### src/rtl/vga_demo_sequencer.sv
// ============================================================================
// vga_demo_sequencer
//
// Purpose:
//   Autonomous mode sequencer placed in front of the VGA pattern controller.
//   When enabled, it steps the controller's 3-bit pattern mode through its
//   slots every N frames. Each step reloads the controller's latched mode
//   parameters by pulsing the controller reset with the VGA timing mask
//   asserted, so the sync timing keeps running undisturbed. When disabled,
//   the user inputs pass straight through and the sequencer is frozen.
//
// Parameters:
//   DWELL_W      width of the frame dwell counter and the dwell port
//   LOAD_CYCLES  cycles ctrl_rst_n is held low per reload (>= 1)
//
// Ports:
//   clk           in   pixel clock, shared with the controller
//   reset         in   synchronous active-high reset
//   enable        in   1 = auto-sequencing, 0 = passthrough / frozen
//   ui_in         in   [7:0] user inputs (bit 7 timing mode, 3:0 sub-params)
//   frame_end     in   one-cycle pulse from the controller at end of frame
//   step          in   pulse: force a mode change at the next frame_end
//   dwell         in   [DWELL_W-1:0] frames per slot, 0 behaves as 1
//   ui_out        out  [7:0] drives the controller ui_in
//   ctrl_rst_n    out  registered, drives the controller rst_n
//   rst_vga_mask  out  registered, drives the controller rst_vga_mask
//   slot          out  [2:0] current mode slot
//   busy          out  high whenever the sequencer is not in DWELL
//
// Configuration macro:
//   VGA_DEMO_SEQ_SKIP_UNUSED_EN  when defined, the slot sequence skips the
//                                unused modes 3 and 7.
// ============================================================================
module vga_demo_sequencer #(
    parameter int DWELL_W     = 8,
    parameter int LOAD_CYCLES = 2
) (
    input  logic               clk,
    input  logic               reset,
    input  logic               enable,
    input  logic [7:0]         ui_in,
    input  logic               frame_end,
    input  logic               step,
    input  logic [DWELL_W-1:0] dwell,
    output logic [7:0]         ui_out,
    output logic               ctrl_rst_n,
    output logic               rst_vga_mask,
    output logic [2:0]         slot,
    output logic               busy
);

    // The load counter only needs to reach LOAD_CYCLES-1.
    localparam int              LC_W    = (LOAD_CYCLES > 1) ? $clog2(LOAD_CYCLES) : 1;
    localparam logic [LC_W-1:0] LC_LAST = LC_W'(LOAD_CYCLES - 1);
    localparam logic [LC_W-1:0] LC_ONE  = LC_W'(1);
    localparam logic [DWELL_W:0] DW_ONE = (DWELL_W + 1)'(1);

    typedef enum logic [1:0] {
        ST_INIT  = 2'd0,
        ST_DWELL = 2'd1,
        ST_LOAD  = 2'd2
    } state_t;

    state_t             state;
    logic [LC_W-1:0]    load_cnt;
    logic [DWELL_W-1:0] frame_cnt;
    logic               step_pend;

    logic [DWELL_W:0]   frame_next;
    logic [DWELL_W:0]   dwell_eff;
    logic               switch_now;
    logic [2:0]         slot_next;

    // Next slot in the rotation; optionally hops over the unused modes.
    function automatic logic [2:0] next_slot(input logic [2:0] cur);
        logic [2:0] inc;
        logic [2:0] res;
        inc = cur + 3'd1;
`ifdef VGA_DEMO_SEQ_SKIP_UNUSED_EN
        res = (inc == 3'd3 || inc == 3'd7) ? inc + 3'd1 : inc;
`else
        res = inc;
`endif
        return res;
    endfunction

    // Compare in DWELL_W+1 bits so a saturated counter still triggers a
    // switch instead of wrapping to a small value.
    always_comb begin
        frame_next = {1'b0, frame_cnt} + DW_ONE;
        dwell_eff  = (dwell == '0) ? DW_ONE : {1'b0, dwell};
        switch_now = frame_end && ((frame_next >= dwell_eff) || step_pend || step);
        slot_next  = next_slot(slot);
    end

    // With the sequencer active the mode bits come from the slot, which also
    // hides the controller's live voffset modulation on those bits.
    assign ui_out = enable ? {ui_in[7], slot, ui_in[3:0]} : ui_in;

    // Sequencer FSM. Outputs are registered alongside the state so that
    // ctrl_rst_n, rst_vga_mask and busy change on the same edge as state.
    always_ff @(posedge clk) begin
        if (reset) begin
            state        <= ST_INIT;
            load_cnt     <= '0;
            frame_cnt    <= '0;
            step_pend    <= 1'b0;
            slot         <= 3'd0;
            ctrl_rst_n   <= 1'b0;
            rst_vga_mask <= 1'b0;
            busy         <= 1'b1;
        end else begin
            case (state)
                ST_INIT: begin
                    // Full controller reset including sync; step is ignored.
                    if (load_cnt == LC_LAST) begin
                        state      <= ST_DWELL;
                        load_cnt   <= '0;
                        ctrl_rst_n <= 1'b1;
                        busy       <= 1'b0;
                    end else begin
                        load_cnt <= load_cnt + LC_ONE;
                    end
                end

                ST_LOAD: begin
                    // frame_end is ignored here; a step is remembered unless
                    // the sequencer has been disabled meanwhile.
                    if (!enable) begin
                        step_pend <= 1'b0;
                    end else if (step) begin
                        step_pend <= 1'b1;
                    end
                    if (load_cnt == LC_LAST) begin
                        state        <= ST_DWELL;
                        load_cnt     <= '0;
                        ctrl_rst_n   <= 1'b1;
                        rst_vga_mask <= 1'b0;
                        busy         <= 1'b0;
                    end else begin
                        load_cnt <= load_cnt + LC_ONE;
                    end
                end

                ST_DWELL: begin
                    if (!enable) begin
                        frame_cnt <= '0;
                        step_pend <= 1'b0;
                    end else if (switch_now) begin
                        slot         <= slot_next;
                        frame_cnt    <= '0;
                        step_pend    <= 1'b0;
                        state        <= ST_LOAD;
                        load_cnt     <= '0;
                        ctrl_rst_n   <= 1'b0;
                        rst_vga_mask <= 1'b1;
                        busy         <= 1'b1;
                    end else begin
                        if (step) begin
                            step_pend <= 1'b1;
                        end
                        if (frame_end && (frame_cnt != '1)) begin
                            frame_cnt <= frame_next[DWELL_W-1:0];
                        end
                    end
                end

                default: begin
                    state        <= ST_INIT;
                    load_cnt     <= '0;
                    ctrl_rst_n   <= 1'b0;
                    rst_vga_mask <= 1'b0;
                    busy         <= 1'b1;
                end
            endcase
        end
    end

endmodule

### config.mk
export PLATFORM = asap7
export DESIGN_NAME = vga_demo_sequencer
export DESIGN_NICKNAME = d
export VERILOG_FILES = /design/src/rtl/vga_demo_sequencer.sv
export SDC_FILE = /design/constraint.sdc
export NUM_CORES = 1
export LEC_CHECK = 0
export BUFFER_PORTS_ARGS = -buffer_cell BUFx3_ASAP7_75t_R
export CORE_ASPECT_RATIO = 0.75
export CORE_MARGIN = 3
export CORE_UTILIZATION = 60
export CORNER = WC
export CTS_CLUSTER_SIZE = 8
export DETAILED_ROUTE_END_ITERATION = 7
export PLACE_DENSITY = 0.9
export SLEW_MARGIN = 20
export SYNTH_ARGS = -nofsm -noshare
export SYNTH_HDL_FRONTEND = slang
export SYNTH_SLANG_ARGS = --single-unit
export TNS_END_PERCENT = 5
### constraint.sdc
# times in ps, capacitances in fF
create_clock -name clk -period 1030 [get_ports clk]
set_input_delay 206 -clock clk [delete_from_list [all_inputs] [get_ports clk]]
set_output_delay 206 -clock clk [all_outputs]
set_load 2 [all_outputs]
==> results of run 1 <==
[state kept, by name, indices dropped and copies added, names as in the netlist]
name and count:
state 2, frame_cnt 8, step_pend 1, rst_vga_mask 1, load_cnt 1, slot 3, busy 1
[synthesized netlist by cell type, types with 2 or more instances]
cell type / n / area [um^2]
AND2x2: 9 / 0.7873
AND3x1: 8 / 0.6998
AND4x1: 2 / 0.2041
AND4x2: 2 / 0.2333
AO211x2: 3 / 0.6998
AO21x1: 14 / 1.225
AO221x1: 4 / 0.5832
AO32x1: 3 / 0.3499
AOI211x1: 3 / 0.5249
AOI21x1: 9 / 1.050
BUFx2: 9 / 0.6561
BUFx3: 4 / 0.3499
BUFx4f: 2 / 0.2333
BUFx6f: 2 / 0.2916
DFFHQNx1: 17 / 4.957
INVx1: 21 / 0.9185
NAND2x1: 13 / 1.137
NOR2x1: 6 / 0.5249
OA211x2: 3 / 0.3499
OA21x2: 7 / 0.7144
OA22x2: 2 / 0.2916
OA31x2: 2 / 0.4374
OAI21x1: 4 / 0.4666
OAI22x1: 5 / 0.7290
OR2x2: 7 / 0.6124
OR3x1: 10 / 0.8748
OR4x1: 3 / 0.3062
XOR2x2: 2 / 0.3208
[cell families after synthesis]
logic type	Yosys count	synth area share (%)
buffers and inverters	40	12.09
AO/OA/AOI/OAI	63	35.11
flip-flops	17	21.63
XOR/XNOR	4	2.926
adder cells (fa/ha/maj)	1	0.5725
AND/OR/NAND/NOR	66	27.67
[stage by stage]
stage	setup slack (ps)	instance area, um^2	power, uW	hold slack, ps	cells
6_report	386.9	24.70	43.14	81.58	237
5_1_grt	369.0	24.70	44.37	86.65	237
4_1_cts	390.4	24.70	43.17	81.67	237
3_5_place_dp	329.7	24.28	33.36	80.81	233
3_3_place_gp	339.6	24.28	32.97	80.72	233
2_1_floorplan	351.5	22.92	31.28	75.58	191
[cell type report]
cell class              count  area (um^2)  share of cell area, %
clock buffers               4       0.4228                  1.712
inverters                  22       0.9769                  3.955
multi-input cells         134        15.19                  61.51
flip-flops and latches     17        4.957                  20.07
well taps                  36        1.050                  4.250
repair buffers             24        2.100                  8.501
[per-layer routing]
metal | track usage (%) | share of wire, % | vias up
M7 | 0 | 0 | -
M6 | 0 | 0 | 0
M5 | 1.003 | 5.3 | 0
M4 | 1.863 | 11 | 35
M3 | 7.922 | 50 | 115
M2 | 7.733 | 33 | 913
M1 | - | - | 690
[power breakdown]
group	internal, uW	switching (uW)
Clock	5.52	4.84
Sequential	17.3	1.44
Combinational	6.67	7.04
[how the worst max path moves through the flow]
stage / startpoint / to / slack, ps
floorplan: dwell[6] / frame_cnt[3]$_SDFFE_PP0P_ / 352
global placement: dwell[6] / state[0]$_SDFFE_PP0P_ / 340
detailed placement: dwell[6] / state[0]$_SDFFE_PP0P_ / 330
CTS: frame_cnt[0]$_SDFFE_PP0P_ / slot[2]$_SDFFE_PP0P_ / 390
global route: frame_cnt[0]$_SDFFE_PP0P_ / slot[2]$_SDFFE_PP0P_ / 369
finish: frame_cnt[0]$_SDFFE_PP0P_ / slot[2]$_SDFFE_PP0P_ / 387
==> impl_results.md, run 1 <==
- Mapped Cells: 191
- Number of global-route vias before repair: 1647
- Worst IR Drop VDD: 0.7807 mV
- DRT iter0 DRCs: 57
- Min Tclk post-route: 643.1 ps
- Hpwl dp: 395.1 um
- Final ANT Viol Nets: 0
- WHS Path Cells: 1
- Wire length on M2: 156 um
- Reg-to-Reg End: slot[2]$_SDFFE_PP0P_
- Worst Tran Pin Value: 137.4 ps
- Status: finished clean
- Worst R2R Path Depth: 8
- Syn. warnings: 1
- Starting density of the core: 66.67%
- Std-Cell Rows: 18
- CTS tree: built
- Number of buffers added for setup after CTS: 0
- Die Span X: 13.14 um
- M3 wire len: 237 um
- Synth Register Bits: 17
- # IOs: 35
- Final critical-path share of the clock period: 62.44%
- Setup-failing EPs final: 0
- Max stage delay on crit path: 137 ps
- Commonest non-fill, non-tap cells in the layout: 24 x BUFx3, 21 x INVx1, 17 x DFFHQNx1
- DRC violations left: 0
- Crit path buffers/inverters: 0
- CP required: 1076 ps
- Total track usage: 3.839%
- Clock root buffer: BUFx2
- Yosys cell types: 43
- Fillcell total: 174
- Startpoint types: flip-flop
- Power per standard cell area: 1747 mW/mm^2
- Hold Path End: slot[1]$_SDFFE_PP0P_
- Ant. Diodes: 0
- CTS sink count: 17
- Unrepaired setup endpoints after global routing: no
- Max Cap Viol: 0
- Largest net degree at the start of global routing: 15
- Top fanout value on the critical path: 14
- Drt first pass iters: 3
- Mapped Nets: 212
- Fin nets: 223
- Cell Area, Synth: 22.92 um^2
- Crit path max-delay family: simple AND/OR/NAND/NOR gates
- Max frequency: 1555 MHz
- Critical Path End Type: flip-flop
- Routability congestion estimate: 0.5315
- M4 routed WL: 54 um
- Critical Path Stages: 8
- Slowest cell on crit path: DFFHQNx1
- Post-route setup TNS: 0 ps
- RR Startpoint: frame_cnt[0]$_SDFFE_PP0P_
- Via count: 1753
- First-pass GRT wire length: 768 um
- Post-DR wirelength/cell: 1.996 um
- # resized after CTS: 0
- CTS H-tree depth: 1
- Cts hold-fix bufs: 0
- Avg Cell Area, Syn: 0.1200 um^2
- Flop-to-flop setup slack: 387 ps
- Slew Limit Fails: 0
- Maximum buffer depth of the clock tree: 2
- Worst Hold Launch: slot[1]$_SDFFE_PP0P_
- Num CTS Buffers: 3
- Crit path DAT: 689 ps
- Post-layout util: 71.84%
- Area grow syn2layout: 7.760%
- Cell breakdown of the critical path: OR5x2, OR2x2, AO21x1, AO221x1, AOI21x1, AO21x2, AND3x1, OA21x2
- Die Y: 11.35 um
- Hold Violations, Final: 0
- Leak: 0.3039 uW
- WS Path Type: reg -> reg
- Die area: 149.1 um^2
- Commonest non-fill, non-tap cell in the layout: BUFx3
- Sequential share of the synthesized area: 21.63%
- Max_slew headroom: 57.07%
- Grt total ovfl: 0
- Hold crit path type: reg -> reg
- Worst Skew: 7.748 ps
- Via density: 7.397
- Async SR Flop Fraction: 0%
- Share of layout cells above drive strength 1: 36.32%
- Port Buffers: 24
- Total routed wirelength: 473 um
- Clock latency on the worst-skew pair: 67 ps
- Clk slew on worst S/H paths: 49 ps
- Post-synth top flop: DFFHQNx1
- Core ar.: 34.38 um^2
Power figures use the tool's default switching activity.
==> inputs of run 2 (changes only) <==
--- a/config.mk
+++ b/config.mk
@@ -8,11 +8,11 @@
 export BUFFER_PORTS_ARGS = -buffer_cell BUFx3_ASAP7_75t_R
 export CORE_ASPECT_RATIO = 0.75
 export CORE_MARGIN = 3
-export CORE_UTILIZATION = 60
+export CORE_UTILIZATION = 56
 export CORNER = WC
 export CTS_CLUSTER_SIZE = 8
 export DETAILED_ROUTE_END_ITERATION = 7
-export PLACE_DENSITY = 0.9
+export PLACE_DENSITY = 0.85
 export SLEW_MARGIN = 20
 export SYNTH_ARGS = -nofsm -noshare
 export SYNTH_HDL_FRONTEND = slang
==> constraint.sdc (replaced) <==
# times in ps, capacitances in fF
create_clock -name clk -period 622 [get_ports clk]
set_input_delay 124.4 -clock clk [delete_from_list [all_inputs] [get_ports clk]]
set_output_delay 124.4 -clock clk [all_outputs]
set_load 2 [all_outputs]
==> run 2 against run 1 <==
Effect of this change: worst hold slack better by 0.61 ps; via count is 5.4% higher; fmax is 12% higher; combinational power is 72% higher; register-to-register slack worse by 340 ps; clock skew is 0.21 ps higher; global-route usage hardly changed; critical path depth stayed put; sequential share of layout area is 0.56 points lower; critical endpoint is now state[0]$_SDFFE_PP0P_; highest routed layer unchanged.
==> impl_results.md, run 2 (synthesis gave the netlist of run 1 again) <==
- DP Worst Slack: 15.92 ps (was 329.7 ps)
- DRT iter0 DRCs: 42 (was 57)
- Ant. Diodes: 0 (unchanged)
- Crit path DAT: 627 ps (was 689 ps)
- Number of buffers added for setup after CTS: 0 (unchanged)
- Total routed wirelength: 502 um (was 473 um)
- Worst IR Drop VDD: 1.672 mV (was 0.7807 mV)
- Die Span X: 13.39 um (was 13.14 um)
- Clk slew on worst S/H paths: 51 ps (was 49 ps)
- Core ar.: 37.67 um^2 (was 34.38 um^2)
- Worst Skew: 7.954 ps (was 7.748 ps)
- DRC violations left: 0 (unchanged)
- WHS Path Cells: 1 (unchanged)
- Reg-to-Reg End: state[0]$_SDFFE_PP0P_ (was slot[2]$_SDFFE_PP0P_)
- Pwr Total: 72.08 uW (was 43.14 uW)
- M3 wire len: 243 um (was 237 um)
- Port Buffers: 24 (unchanged)
- Via density: 7.448 (was 7.397)
- Leading registers by flop count: frame_cnt (8), slot (3), state (2) (unchanged)
- Final worst slack: 49.06 ps (was 386.9 ps)
- Cts hold-fix bufs: 0 (unchanged)
- Grt total ovfl: 0 (unchanged)
- First-pass GRT wire length: 791 um (was 768 um)
- Maximum buffer depth of the clock tree: 2 (unchanged)
- Std-Cell Rows: 19 (was 18)
- # resized after CTS: 0 (unchanged)
- Final critical-path share of the clock period: 92.11% (was 62.44%)
- Number of global-route vias before repair: 1676 (was 1647)
- Fin nets: 232 (was 223)
- Flop-to-flop setup slack: 49 ps (was 387 ps)
- Fillcell total: 203 (was 174)
- Min Tclk post-route: 572.9 ps (was 643.1 ps)
- Hold crit path type: reg -> reg (unchanged)
- Clock latency on the worst-skew pair: 69 ps (was 67 ps)
- Leak: 0.3173 uW (was 0.3039 uW)
- Slew Limit Fails: 0 (unchanged)
- Largest net degree at the start of global routing: 15 (unchanged)
- Via count: 1847 (was 1753)
- WS Path Type: reg -> reg (unchanged)
- Unrepaired setup endpoints after global routing: no (unchanged)
- CTS tree: built (unchanged)
- Hold Path End: slot[1]$_SDFFE_PP0P_ (unchanged)
- Commonest non-fill, non-tap cells in the layout: 24 x BUFx3, 21 x INVx1, 17 x DFFHQNx1 (unchanged)
- Hold Violations, Final: 0 (unchanged)
- M4 routed WL: 64 um (was 54 um)
- Post-layout util: 67.45% (was 71.84%)
- Area grow syn2layout: 10.88% (was 7.760%)
- Top reg by flops: frame_cnt (unchanged)
- Worst Tran Pin Value: 117.8 ps (was 137.4 ps)
- Wire length on M2: 161 um (was 156 um)
- Share of layout cells above drive strength 1: 39.05% (was 36.32%)
- Startpoint types: flip-flop (unchanged)
- Max_slew headroom: 63.17% (was 57.07%)
- Top fanout value on the critical path: 14 (unchanged)
- Max Cap Viol: 0 (unchanged)
- Total track usage: 3.865% (was 3.839%)
- Worst R2R Path Depth: 8 (unchanged)
- Drt first pass iters: 3 (unchanged)
- Final ANT Viol Nets: 0 (unchanged)
- Starting density of the core: 60.84% (was 66.67%)
- Routability congestion estimate: 0.5426 (was 0.5315)
- Num CTS Buffers: 3 (unchanged)
- Die area: 154.5 um^2 (was 149.1 um^2)
- Setup-failing EPs final: 0 (unchanged)
- Hpwl dp: 415.8 um (was 395.1 um)
- Max frequency: 1745 MHz (was 1555 MHz)
- Die Y: 11.54 um (was 11.35 um)
- Commonest non-fill, non-tap cell in the layout: BUFx3 (unchanged)
- Critical Path End Type: flip-flop (unchanged)
- CP required: 676 ps (was 1076 ps)
- Post-route setup TNS: 0 ps (unchanged)
- Power per standard cell area: 2836 mW/mm^2 (was 1747 mW/mm^2)
- Post-DR wirelength/cell: 2.024 um (was 1.996 um)
- CTS H-tree depth: 1 (unchanged)
- Max reg flops: 8 (unchanged)
- RR Startpoint: frame_cnt[0]$_SDFFE_PP0P_ (unchanged)
- Clock root buffer: BUFx2 (unchanged)
- CTS sink count: 17 (unchanged)
- Status: finished clean (unchanged)
- Worst Hold Launch: slot[1]$_SDFFE_PP0P_ (unchanged)
- # IOs: 35 (unchanged)
## run 2: final cells by class
class | instances | area (um^2) | share of cell area, %
inverter | 22 | 0.9769 | 3.844
multi-input combinational | 134 | 15.19 | 59.78
clock buffer | 4 | 0.4228 | 1.664
timing repair buffer | 33 | 2.756 | 10.84
sequential | 17 | 4.957 | 19.51
tap | 38 | 1.108 | 4.360
## run 2: worst max-delay path, cell delays in order (launching register included)
cell and delay, ps:
DFFHQNx1 103, OR3x1 84, XOR2x1 53, AO32x1 52
OA21x2 40, AO221x1 48, AO21x2 75, NAND2x1 52
AO32x1 48
## run 2: stage by stage
step | instances | area (um^2) | hold WS, ps
after floorplan | 191 | 22.92 | 75.58
after global routing | 248 | 25.41 | 84.24
final | 248 | 25.41 | 82.20
after detailed placement | 244 | 24.99 | 80.25
after CTS | 248 | 25.41 | 80.99
after global placement | 244 | 24.99 | 79.10
## run 2: report_power, final
group | leakage (uW) | total, uW | switching [uW] | internal (uW)
registers | 0.0444 | 30.4 | 1.70 | 28.7
logic | 0.266 | 24.1 | 12.4 | 11.4
clock network | 0.00707 | 17.6 | 8.41 | 9.14
## run 2: worst max path at each step
stage,from,slack [ps],cells after the start,end
finish,frame_cnt[0]$_SDFFE_PP0P_,49,8,state[0]$_SDFFE_PP0P_
global route,frame_cnt[0]$_SDFFE_PP0P_,32,8,state[0]$_SDFFE_PP0P_
CTS,frame_cnt[0]$_SDFFE_PP0P_,50,8,state[0]$_SDFFE_PP0P_
detailed placement,dwell[2],16,9,state[0]$_SDFFE_PP0P_
global placement,dwell[2],27,9,state[0]$_SDFFE_PP0P_
floorplan,dwell[6],25,10,frame_cnt[3]$_SDFFE_PP0P_
## run 2: routing by layer
layer,vias up,global-route usage (%),share of wire (%)
M2,976,7.887,32
M5,0,1.449,6.4
M6,0,0,0
M1,708,-,-
M7,-,0,0
M3,135,7.540,48
M4,28,1.920,13
